===== src/rtl/call_stack_pkg.sv =====
// call_stack_pkg: shared FSM state encoding and default sizing for the call-stack controller.
package call_stack_pkg;
    localparam int CS_PC_WIDTH = 5;
    localparam int CS_DEPTH = 15;
    typedef enum logic [2:0] {IDLE, PUSH, POP_RD, POP, DONE} state_t;
endpackage


===== src/rtl/ret_pc_lifo.sv =====
// ret_pc_lifo: return-PC storage, entries 1..D, synchronous write and combinational read, never reset.
module ret_pc_lifo #(
    parameter int W = 5,
    parameter int D = 15
) (
    input  logic         clk,
    input  logic         we,
    input  logic [W-1:0] waddr,
    input  logic [W-1:0] wdata,
    input  logic [W-1:0] raddr,
    output logic [W-1:0] rdata
);
    logic [W-1:0] mem [1:D];
    always_ff @(posedge clk)
        if (we) mem[waddr] <= wdata;
    assign rdata = mem[raddr];
endmodule


===== src/rtl/call_stack_ctrl.sv =====
// call_stack_ctrl: CALL/RET sequencer driving PC load and register-file frame save/restore strobes.
module call_stack_ctrl
    import call_stack_pkg::*;
#(
    parameter int PC_WIDTH = CS_PC_WIDTH,
    parameter int DEPTH = CS_DEPTH
) (
    input  logic                clk,
    input  logic                rst_n,
    input  logic                cs_call,
    input  logic                cs_ret,
    input  logic [PC_WIDTH-1:0] cs_target_pc,
    input  logic [PC_WIDTH-1:0] cs_pc_cur,
    input  logic                cs_clr_err,
    output logic                cs_busy,
    output logic                cs_done,
    output logic                cs_pc_load,
    output logic [PC_WIDTH-1:0] cs_pc_next,
    output logic                rf_stack_push,
    output logic                rf_stack_pop,
    output logic [PC_WIDTH-1:0] rf_stack_pointer,
    output logic [PC_WIDTH-1:0] cs_depth,
    output logic                cs_overflow,
    output logic                cs_underflow
);
    localparam logic [PC_WIDTH-1:0] FULL = PC_WIDTH'(DEPTH);
    state_t state, state_nx;
    logic [PC_WIDTH-1:0] sp, pc_q, lifo_rd;
    logic call_ok, ret_ok, ovf_set, unf_set;
    // CALL has priority, so a RET only counts when CALL is low
    assign call_ok = state == IDLE && cs_call && sp != FULL;
    assign ovf_set = state == IDLE && cs_call && sp == FULL;
    assign ret_ok  = state == IDLE && !cs_call && cs_ret && sp != '0;
    assign unf_set = state == IDLE && !cs_call && cs_ret && sp == '0;
    assign cs_pc_next = pc_q;
    assign cs_depth = sp;
    always_comb begin
        state_nx = IDLE;
        cs_busy = state != IDLE;
        cs_done = state == DONE;
        cs_pc_load = state == DONE;
        rf_stack_push = state == PUSH;
        rf_stack_pop = state == POP;
        rf_stack_pointer = state == PUSH ? sp + 1'b1 : sp;
        state_nx = state == IDLE ? (call_ok ? PUSH : ret_ok ? POP_RD : IDLE) :
                   state == POP_RD ? POP :
                   state == PUSH || state == POP ? DONE : IDLE;
    end
    always_ff @(posedge clk or negedge rst_n)
        if (!rst_n) begin
            state <= IDLE;
            sp <= '0;
            pc_q <= '0;
            cs_overflow <= 1'b0;
            cs_underflow <= 1'b0;
        end else begin
            state <= state_nx;
            if (call_ok) pc_q <= cs_target_pc;
            else if (state == POP) pc_q <= lifo_rd;
            if (state == PUSH) sp <= sp + 1'b1;
            else if (state == POP) sp <= sp - 1'b1;
            cs_overflow <= (cs_overflow && !cs_clr_err) || ovf_set;
            cs_underflow <= (cs_underflow && !cs_clr_err) || unf_set;
        end
    ret_pc_lifo #(.W(PC_WIDTH), .D(DEPTH)) u_lifo (
        .clk(clk),
        .we(state == PUSH),
        .waddr(rf_stack_pointer),
        .wdata(cs_pc_cur + 1'b1),
        .raddr(sp),
        .rdata(lifo_rd)
    );
endmodule


===== config.mk =====
export PLATFORM = asap7
export DESIGN_NAME = call_stack_ctrl
export DESIGN_NICKNAME = d
export VERILOG_FILES = /design/src/rtl/call_stack_pkg.sv /design/src/rtl/ret_pc_lifo.sv /design/src/rtl/call_stack_ctrl.sv
export SDC_FILE = /design/constraint.sdc
export NUM_CORES = 1
export LEC_CHECK = 0
export ABC_AREA = 1
export BUFFER_PORTS_ARGS = -buffer_cell BUFx2_ASAP7_75t_R
export CAP_MARGIN = 10
export CORE_MARGIN = 2.5
export CORE_UTILIZATION = 25
export CORNER = WC
export CTS_CLUSTER_DIAMETER = 5
export DETAILED_ROUTE_END_ITERATION = 7
export GPL_TIMING_DRIVEN = 0
export PLACE_DENSITY = 0.45
export SYNTH_ARGS = -nofsm -noshare
export SYNTH_HDL_FRONTEND = slang
export SYNTH_SLANG_ARGS = --single-unit

===== constraint.sdc =====
# times in ps, capacitances in fF
create_clock -name clk -period 440 [get_ports clk]
set_input_delay 22 -clock clk [delete_from_list [all_inputs] [get_ports clk]]
set_output_delay 22 -clock clk [all_outputs]
set_load 1 [all_outputs]

==> flow_metrics.env, run 1 <==
export IMPL_clock_sinks=90
export IMPL_die_w_um=23.23
export IMPL_critical_path_required_ps=418
export IMPL_hold_viol_final=0
export IMPL_ys_ff_latch=90
export IMPL_critical_path_class="reg2out"
export IMPL_ys_top_cells_by_area="DFFHQNx1, OAI21x1, NAND2x1, DFFASRHQNx1, AOI21x1"
export IMPL_outcome="finished, violations left"
export IMPL_grt_ovfl_total=0
export IMPL_clockBufferDepth=2
export IMPL_rrSetupSlack_ps=-1
export IMPL_tightestPinTransition_ps=148.8
export IMPL_holdCritPathClass="in2reg"
export IMPL_num_rows=66
export IMPL_avgSynthCellArea_um2=0.1204
export IMPL_grt_total_usage_pct=4.715
export IMPL_final_core_util_pct=31.60
export IMPL_p_leak_nw=1156
export IMPL_report_final_slew_viol_count=0
export IMPL_cp_end_kind="output pin"
export IMPL_totalWireLength_um=2116
export IMPL_worstSkewPairLatency_ps=99
export IMPL_cts_buffers_inserted=9
export IMPL_die_y_um=23.23
export IMPL_critPathMaxFanout=4
export IMPL_area_delta_synth_final_pct=22.99
export IMPL_synth_most_common_cell="NAND2x1"
export IMPL_setup_ws_ps=-11.33
export IMPL_root_buffer="BUFx4"
export IMPL_initial_core_util_pct=25.69
export IMPL_drive_gt1_share_pct=29.39
export IMPL_synthFlopType="DFFHQNx1"
export IMPL_synth_top_area_share_pct=26.33
export IMPL_io_buffers=35
export IMPL_worstHoldEndpoint="state[0]"
export IMPL_slew_headroom_pct=53.50
export IMPL_avgViaCountPerCell=6.034
export IMPL_whs_ps=7.002
export IMPL_violations="negative setup slack"
export IMPL_core_region_area_um2=323.3
export IMPL_grt_pass1_vias=5144
export IMPL_cts_tree="done"
export IMPL_reg2reg_to="u_lifo.mem[6][2]"
export IMPL_synth_cells=690
export IMPL_dp_cells=871
export IMPL_finalSetupViolCount=8
export IMPL_grt_max_degree=16
export IMPL_dp_hpwl_um=1576
export IMPL_min_period_over_period_pct=102.6
export IMPL_gp_congestion=0.5603
export IMPL_nets=830
export IMPL_drcViolationCount=0
export IMPL_min_delay_start="cs_call"
export IMPL_synth_seq_area_share_pct=33.17
export IMPL_dieArea_um2=539.6
export IMPL_path_clk_slew_ps=39
export IMPL_first_iter_violations=49
export IMPL_worstSetupStartpointType="register"
export IMPL_final_cells=952
export IMPL_r2r_cells=11
export IMPL_max_freq_mhz=2216
export IMPL_power_total_mw=1.382
export IMPL_hold_depth=4
export IMPL_max_cap_violations=0
export IMPL_yosysUniqueCellTypes=30
export IMPL_fin_crit_ps=451.3
export IMPL_grt_pass1_wl_um=3071
export IMPL_async_flop_share_pct=16.67
export IMPL_first_pass_iters=2
export IMPL_power_density_nw_per_um2=13530
export IMPL_syn_area_um2=83.08
export IMPL_cts_htree_levels=3
export IMPL_r2r_start="state[1]"
export IMPL_via_count=5744
export IMPL_n_antenna_cell=0
export IMPL_irDropWorstVdd_uv=3192
export IMPL_final_setup_skew_ps=6.593
export IMPL_rsz0062_at_grt="yes"
export IMPL_io_pins=37
export IMPL_ant_nets=0
export IMPL_wl_per_cell_um=2.223
export IMPL_synth_warning_count=1
export IMPL_arrival_ps=429
export IMPL_synth_common_cells="NAND2x1, INVx1, OAI21x1, DFFHQNx1, AOI21x1"
export IMPL_yosysTopAreaCell="DFFHQNx1"
-- kinds of logic (layout without fill, tap and decap cells) --
logic type / count (synthesis) / count (layout) / synth area share [%]
and+or+nand+nor: 250 / 250 / 29.61
other: 1 / 15 / 0.05265
xor gates and xnor gates: 8 / 8 / 1.544
DFF: 90 / 90 / 33.17
AOI/OAI and AO/OA: 180 / 180 / 24.29
buffers and inverters: 161 / 277 / 11.34
-- where the power goes --
part / total, mW / switching, mW / leakage, nW / internal, mW
logic: 0.850 / 0.486 / 842 / 0.364
registers: 0.385 / 0.0437 / 271 / 0.341
clock network: 0.147 / 0.0686 / 43.5 / 0.0782
-- layout by cell type (no fill, tap or decap), drive strengths merged, types with 8 or more instances in the layout --
cell	n
AND5	9
AND3	8
XOR2	8
AOI21	44
TIEHI	15
NAND3	10
INV	112
AO21	28
NOR2	43
DFFHQN	75
BUF	165
DFFASRHQN	15
OAI21	103
NAND2	159
AND2	16
-- critical path, cell delays in order (launching register included) --
cell	delay, ps
DFFASRHQNx1	114
NAND2x2	33
NOR2x2	30
BUFx6f	40
BUFx6f	29
INVx5	12
AO21x1	29
NAND2x1	17
BUFx3	29
-- cell type report --
class,count,area (µm²)
clock inverter,1,0.1021
tap,132,3.849
fill,1581,221.1
buffer,50,5.788
inverter,111,5.103
sequential,90,27.56
timing repair buffer,100,8.850
clock buffer,15,2.216
tie,15,0.6561
multi-input combinational,438,48.06
-- state kept, by name, summed over array words and instances, names as in the netlist --
name / flops
cs_depth: 5
cs_pc_next: 5
cs_overflow: 1
cs_underflow: 1
u_lifo.mem: 75
state: 3
-- worst max-delay path by stage --
stage,start,end,cells past startpoint
finish,state[1],rf_stack_pointer[4],8
global route,state[1],rf_stack_pointer[4],8
CTS,state[1],rf_stack_pointer[4],8
detailed placement,cs_depth[1],u_lifo.mem[13][0],9
global placement,cs_depth[1],u_lifo.mem[13][3],9
floorplan,cs_depth[1],u_lifo.mem[13][0],9
-- per-layer routing --
metal	up-vias	share of wire [%]	track usage (%)	routed length (µm)
M5	0	1.5	0.9720	31
M4	27	4.1	1.089	87
M3	135	46	8.931	968
M1	2378	-	-	-
M7	-	0	0	0
M6	0	0	0	0
M2	3204	49	11.84	1029
-- repair_timing --
item,4_1_cts,5_1_grt
setup buffers,27,12
pin swaps,21,17
cloned,0,4
resized for setup,67,53
hold endpoints to repair,29,0
hold buffers,22,0
setup endpoints to repair,77,70
-- metrics by stage --
| step | worst slack [ps] | cell area (µm²) | TNS [ps] |
|---|---|---|---|
| 5_1_grt | -30.40 | 102.2 | -361.8 |
| 3_3_place_gp | -73.90 | 90.15 | -3097 |
| 3_5_place_dp | -76.84 | 90.15 | -3143 |
| 4_1_cts | -19.58 | 99.10 | -124.3 |
| 6_report | -11.33 | 102.2 | -40.30 |
| 2_1_floorplan | -31.72 | 83.75 | -618.6 |
No activity file was read; power rests on OpenSTA's default activity.
==> inputs of run 2 (changes only) <==
--- a/config.mk
+++ b/config.mk
@@ -9,12 +9,12 @@
 export BUFFER_PORTS_ARGS = -buffer_cell BUFx2_ASAP7_75t_R
 export CAP_MARGIN = 10
 export CORE_MARGIN = 2.5
-export CORE_UTILIZATION = 25
+export CORE_UTILIZATION = 45
 export CORNER = WC
 export CTS_CLUSTER_DIAMETER = 5
 export DETAILED_ROUTE_END_ITERATION = 7
 export GPL_TIMING_DRIVEN = 0
-export PLACE_DENSITY = 0.45
+export PLACE_DENSITY = 0.68
 export SYNTH_ARGS = -nofsm -noshare
 export SYNTH_HDL_FRONTEND = slang
 export SYNTH_SLANG_ARGS = --single-unit
==> run 2 against run 1 <==
- the run still ends with negative setup slack unresolved
- largest cell class unchanged
- total power is 0.94% lower
- sequential cell count stayed put
- critical path type unchanged
- fmax is 1.3% lower
- critical endpoint is now rf_stack_pointer[2]
==> flow_metrics.env, run 2 (synthesis gave the netlist of run 1 again) <==
export IMPL_max_cap_violations=0
export IMPL_gp_congestion=0.5873
export IMPL_cts_tree="done"
export IMPL_num_rows=49
export IMPL_grt_pass1_wl_um=2928
export IMPL_irDropWorstVdd_uv=3720
export IMPL_dp_hpwl_um=1417
export IMPL_layout_commonest_cell="NAND2x1"
export IMPL_cp_end_kind="output pin"
export IMPL_clockBufferDepth=2
export IMPL_largest_reg_flops=75
export IMPL_fin_setup_tns_ps=-64.08
export IMPL_drcViolationCount=0
export IMPL_fin_crit_ps=457.5
export IMPL_final_area_um2=100.8
export IMPL_drive_gt1_share_pct=29.24
export IMPL_via_count=6065
export IMPL_totalWireLength_um=1917
export IMPL_worstSetupStartpointType="register"
export IMPL_wl_per_cell_um=2.102
export IMPL_holdCritPathClass="in2reg"
export IMPL_report_final_slew_viol_count=0
export IMPL_fillerInstances=901
export IMPL_grt_pass1_vias=5638
export IMPL_crit_path_top_delay_cell="DFFASRHQNx1"
export IMPL_core_region_area_um2=178.6
export IMPL_critPathMaxFanout=5
export IMPL_rsz0062_at_grt="yes"
export IMPL_seq_area_um2=27.56
export IMPL_critical_path_required_ps=418
export IMPL_n_antenna_cell=0
export IMPL_critical_path_class="reg2out"
export IMPL_first_iter_violations=49
export IMPL_power_density_nw_per_um2=13580
export IMPL_violations="negative setup slack"
export IMPL_multi_input_area_um2=48.46
export IMPL_outcome="finished, violations left"
export IMPL_dieArea_um2=345.5
export IMPL_slew_headroom_pct=57.43
export IMPL_crit_family="buffers and inverters"
export IMPL_grt_total_usage_pct=6.704
export IMPL_p_leak_nw=1139
export IMPL_grt_ovfl_total=0
export IMPL_wl_m4_um=166
export IMPL_min_period_over_period_pct=104.0
export IMPL_grt_max_degree=16
export IMPL_path_clk_slew_ps=44
export IMPL_setup_ws_ps=-17.45
export IMPL_max_stage_delay_ps=101
export IMPL_final_cell_mix="NAND2x1, INVx1, OAI21x1"
export IMPL_cp_cell_sequence="BUFx12 -> NOR2x2 -> XOR2x2 -> AOI21x1 -> INVx4 -> BUFx6f"
export IMPL_arrival_ps=435
export IMPL_die_y_um=18.59
export IMPL_rrSetupSlack_ps=-4
export IMPL_initial_core_util_pct=46.51
export IMPL_post_dp_cell_area_um2=89.16
export IMPL_final_cells=912
export IMPL_max_freq_mhz=2186
export IMPL_die_w_um=18.59
export IMPL_clock_sinks=90
export IMPL_tightestPinTransition_ps=136.2
export IMPL_ant_nets=0
export IMPL_avgViaCountPerCell=6.650
export IMPL_area_delta_synth_final_pct=21.38
export IMPL_nets=824
export IMPL_dp_cells=837
export IMPL_cts_buffers_inserted=9
export IMPL_io_pins=37
export IMPL_first_pass_iters=2
export IMPL_root_buffer="BUFx4"
export IMPL_final_setup_skew_ps=7.843
export IMPL_worstSkewPairLatency_ps=99
export IMPL_hold_viol_final=0
export IMPL_finalSetupViolCount=15
export IMPL_regMostFlops="u_lifo.mem"
export IMPL_wl_m3_um=966
export IMPL_io_buffers=35
export IMPL_wl_m2_um=756
export IMPL_cts_htree_levels=3
export IMPL_final_core_util_pct=56.46
export IMPL_crit_buf_inv=3
[run 2: final timing paths]
kind                                  start             endpoint  depth (start not counted)
max                             cs_depth[1]  rf_stack_pointer[2]                          6
min                              cs_clr_err          cs_overflow                          5
max reg2reg                        state[1]    u_lifo.mem[11][3]                         11
min reg2reg                u_lifo.mem[3][3]     u_lifo.mem[3][3]                          3
max in group asynchronous             rst_n          cs_depth[3]                          5
min in group asynchronous             rst_n        cs_pc_next[0]                          5
[run 2: report_power, final]
group	internal [mW]	switching, mW
sequential	0.341	0.0440
clock	0.0782	0.0666
combinational	0.352	0.486
total	0.771	0.597
[run 2: stage by stage]
step	setup slack [ps]	total power [mW]	hold WS (ps)
6_report	-17.45	1.369	3.073
5_1_grt	-31.28	1.420	0.8835
4_1_cts	-14.10	1.319	0.6513
3_5_place_dp	-72.51	1.115	41.90
3_3_place_gp	-67.34	1.103	40.85
2_1_floorplan	-31.72	0.9998	-6.248
[run 2: cell type report]
type	instances	share of cell area [%]
multi-input combinational	438	48.06
sequential	90	27.33
timing repair buffer	94	8.141
buffer	50	5.654
inverter	111	5.032
tap	98	2.834
clock buffer	14	2.154
tie	15	0.6507
clock inverter	2	0.1446
[run 2: worst register-to-register path, stage delays in order, from the launching register on]
cell,delay [ps]
DFFASRHQNx1,116
NAND2x2,33
NOR2x2,30
BUFx2,36
OAI21x1,17
OAI21x1,22
BUFx6f,34
BUFx6f,29
NAND2x2,29
BUFx6f,41
OAI21x1,18
OAI21x1,14
[run 2: what timing repair did]
| item | in CTS | in global routing |
|---|---|---|
| hold buffers | 20 | 0 |
| pin swaps | 7 | 45 |
| cloned | 2 | 3 |
| gates resized for setup | 48 | 62 |
| hold endpoints to repair | 29 | 0 |
| endpoints found under the setup margin | 75 | 71 |
| setup buffers | 22 | 12 |
[run 2: metal layers]
metal | track usage (%) | vias to the layer above | share of wire (%)
M1 | - | 2366 | -
M2 | 15.14 | 3341 | 39
M3 | 13.85 | 324 | 50
M4 | 2.094 | 34 | 8.7
M5 | 1.220 | 0 | 1.4
M6 | 0 | 0 | 0
M7 | 0 | - | 0
==> inputs of run 3 (changes only) <==
--- a/config.mk
+++ b/config.mk
@@ -8,6 +8,7 @@
 export ABC_AREA = 1
 export BUFFER_PORTS_ARGS = -buffer_cell BUFx2_ASAP7_75t_R
 export CAP_MARGIN = 10
+export CORE_ASPECT_RATIO = 0.7
 export CORE_MARGIN = 2.5
 export CORE_UTILIZATION = 45
 export CORNER = WC
==> run 3 against run 2 <==
- the run still ends with negative setup slack unresolved
- register-to-register slack lost 5 ps
- via count grew 0.87%
- critical path depth grew 4
- fmax grew 1.8%
- worst setup slack gained 7.9 ps
- cell area shrank 1.5%
- largest power group unchanged
==> flow_metrics.env, run 3 (synthesis gave the netlist of run 1 again) <==
export IMPL_clock_sinks=90
export IMPL_clockBufferDepth=2
export IMPL_r2r_cells=10
export IMPL_nets=828
export IMPL_rsz0062_at_grt="yes"
export IMPL_endpoint="u_lifo.mem[3][3]"
export IMPL_cts_buffers_inserted=9
export IMPL_fin_crit_ps=449.6
export IMPL_p_sw_mw=0.5852
export IMPL_dieArea_um2=347.6
export IMPL_drive_gt1_share_pct=28.61
export IMPL_p_sw_share_pct=43.95
export IMPL_via_count=6118
export IMPL_fillerInstances=921
export IMPL_tightestPinTransition_ps=150.0
export IMPL_arrival_ps=524
export IMPL_combPwrFrac_pct=62.6
export IMPL_ant_nets=0
export IMPL_setup_ws_ps=-9.572
export IMPL_final_core_util_pct=55.39
export IMPL_grt_pass1_wl_um=2912
export IMPL_grt_use_m3_pct=11.73
export IMPL_finalSetupViolCount=18
export IMPL_holdCritPathClass="in2reg"
export IMPL_worstSkewPairLatency_ps=97
export IMPL_die_y_um=16.37
export IMPL_initial_core_util_pct=46.33
export IMPL_cp_end_kind="register"
export IMPL_place_ws_ps=-70.37
export IMPL_grt_ovfl_total=0
export IMPL_m2_usage_pct=16.93
export IMPL_gp_congestion=0.5723
export IMPL_max_cap_violations=0
export IMPL_multi_input_area_um2=47.91
export IMPL_seq_power_share_pct=28.9
export IMPL_first_pass_iters=3
export IMPL_fin_setup_tns_ps=-143.8
export IMPL_area_delta_synth_final_pct=19.57
export IMPL_report_final_slew_viol_count=0
export IMPL_root_buffer="BUFx4"
export IMPL_crit_path_top_delay_cell="DFFASRHQNx1"
export IMPL_path_clk_slew_ps=40
export IMPL_regMostFlops="u_lifo.mem"
export IMPL_layout_commonest_cell="NAND2x1"
export IMPL_p_int_mw=0.7451
export IMPL_totalWireLength_um=1913
export IMPL_grt_max_degree=16
export IMPL_io_buffers=35
export IMPL_irDropWorstVdd_uv=6716
export IMPL_grt_pass1_vias=5399
export IMPL_core_region_area_um2=179.3
export IMPL_avgViaCountPerCell=6.798
export IMPL_grt_total_usage_pct=6.604
export IMPL_hold_viol_final=0
export IMPL_post_dp_cell_area_um2=88.69
export IMPL_io_pins=37
export IMPL_wl_per_cell_um=2.126
export IMPL_max_stage_delay_ps=112
export IMPL_cts_htree_levels=3
export IMPL_first_iter_violations=88
export IMPL_critPathMaxFanout=5
export IMPL_final_cell_mix="NAND2x1, INVx1, OAI21x1"
export IMPL_max_freq_mhz=2224
export IMPL_violations="negative setup slack"
export IMPL_grt_busiest_layer="M2"
export IMPL_seq_area_um2=27.56
export IMPL_dp_hpwl_um=1421
export IMPL_slew_headroom_pct=53.13
export IMPL_worstSetupStartpointType="register"
export IMPL_num_rows=41
export IMPL_rrSetupSlack_ps=-10
export IMPL_outcome="finished, violations left"
export IMPL_critical_path_required_ps=514
export IMPL_cp_common_cell="NAND2x2"
export IMPL_reg2reg_to="u_lifo.mem[3][3]"
export IMPL_use_m4_pct=2.402
export IMPL_min_period_over_period_pct=102.2
export IMPL_largest_reg_flops=75
export IMPL_cts_tree="done"
export IMPL_critical_path_class="reg2reg"
export IMPL_final_setup_skew_ps=7.178
export IMPL_final_cells=900
export IMPL_crit_start="state[2]"
export IMPL_drcViolationCount=0
export IMPL_cp_cell_sequence="NAND2x2 -> NOR2x2 -> BUFx6f -> NOR2x1 -> AOI21x1 -> BUFx4f -> NAND2x2 -> BUFx3 -> OAI21x1 -> NAND2x1"
export IMPL_n_antenna_cell=0
export IMPL_p_leak_nw=1126
export IMPL_final_area_um2=99.33
export IMPL_die_w_um=21.24
export IMPL_dp_cells=821
export IMPL_power_density_nw_per_um2=13400
export IMPL_r2r_start="state[2]"
export IMPL_pwr_share_clk_pct=8.4
run 3: cell count changes in the layout (fill, tap and decap cells not counted), moves of 3 or more:
cell,previous run,this run
BUFx2,87,93
INVx2,5,2
BUFx3,16,19
NAND3x2,4,1
BUFx6f,32,26
NAND3x1,6,9
run 3: power groups by stage:
| stage | Combinational, mW | Sequential [mW] | Clock, mW |
|---|---|---|---|
| after detailed placement | 0.719 | 0.397 | 0 |
| final | 0.834 | 0.385 | 0.112 |
| after global placement | 0.710 | 0.395 | 0 |
| after floorplan | 0.608 | 0.391 | 0 |
| after global routing | 0.876 | 0.390 | 0.120 |
| after CTS | 0.787 | 0.386 | 0.114 |
run 3: repair_timing:
| action | CTS | global route |
|---|---|---|
| pin swaps | 7 | 26 |
| endpoints found under the setup margin | 76 | 77 |
| cloned | 1 | 1 |
| gates resized for setup | 38 | 55 |
| setup buffers | 25 | 16 |
| hold buffers | 20 | 1 |
| endpoints found under the hold margin | 29 | 2 |
run 3: cell type report:
cell class	instances	area share, %
Clock buffer	15	1.629
Multi-Input combinational cell	439	48.23
Tie cell	15	0.6605
Clock inverter	1	0.07339
Tap cell	82	2.407
Inverter	111	5.093
Buffer	49	5.519
Sequential cell	90	27.74
Timing Repair Buffer	98	8.645
run 3: worst min path at each step:
stage                                from       endpoint  slack [ps]  depth (start not counted)
after floorplan                     rst_n    cs_depth[0]          -6                          0
after global placement              rst_n   cs_underflow          41                          1
after detailed placement            rst_n   cs_underflow          41                          1
after CTS                      cs_clr_err    cs_overflow           2                          5
after global routing      cs_target_pc[1]  cs_pc_next[1]           1                          6
final                     cs_target_pc[1]  cs_pc_next[1]           3                          6
run 3: worst max-delay path: cells and delay by family, from the launching register on:
family                 cells  cell delay, ps
AO/OA/AOI/OAI              2              51
flip-flops                 1             112
buffers and inverters      3             124
AND/OR/NAND/NOR            5             136
run 3: per-stage QoR:
step	power, mW	hold slack (ps)
2_1_floorplan	0.9998	-6.248
3_3_place_gp	1.106	40.60
3_5_place_dp	1.116	40.62
4_1_cts	1.287	1.606
5_1_grt	1.385	1.141
6_report	1.331	2.903
run 3: routing by layer:
metal | routed length (µm) | up-vias | part of all wire [%]
M1 | - | 2378 | -
M2 | 817 | 3388 | 43
M3 | 855 | 321 | 45
M4 | 216 | 31 | 11
M5 | 23 | 0 | 1.2
M6 | 0 | 0 | 0
M7 | 0 | - | 0
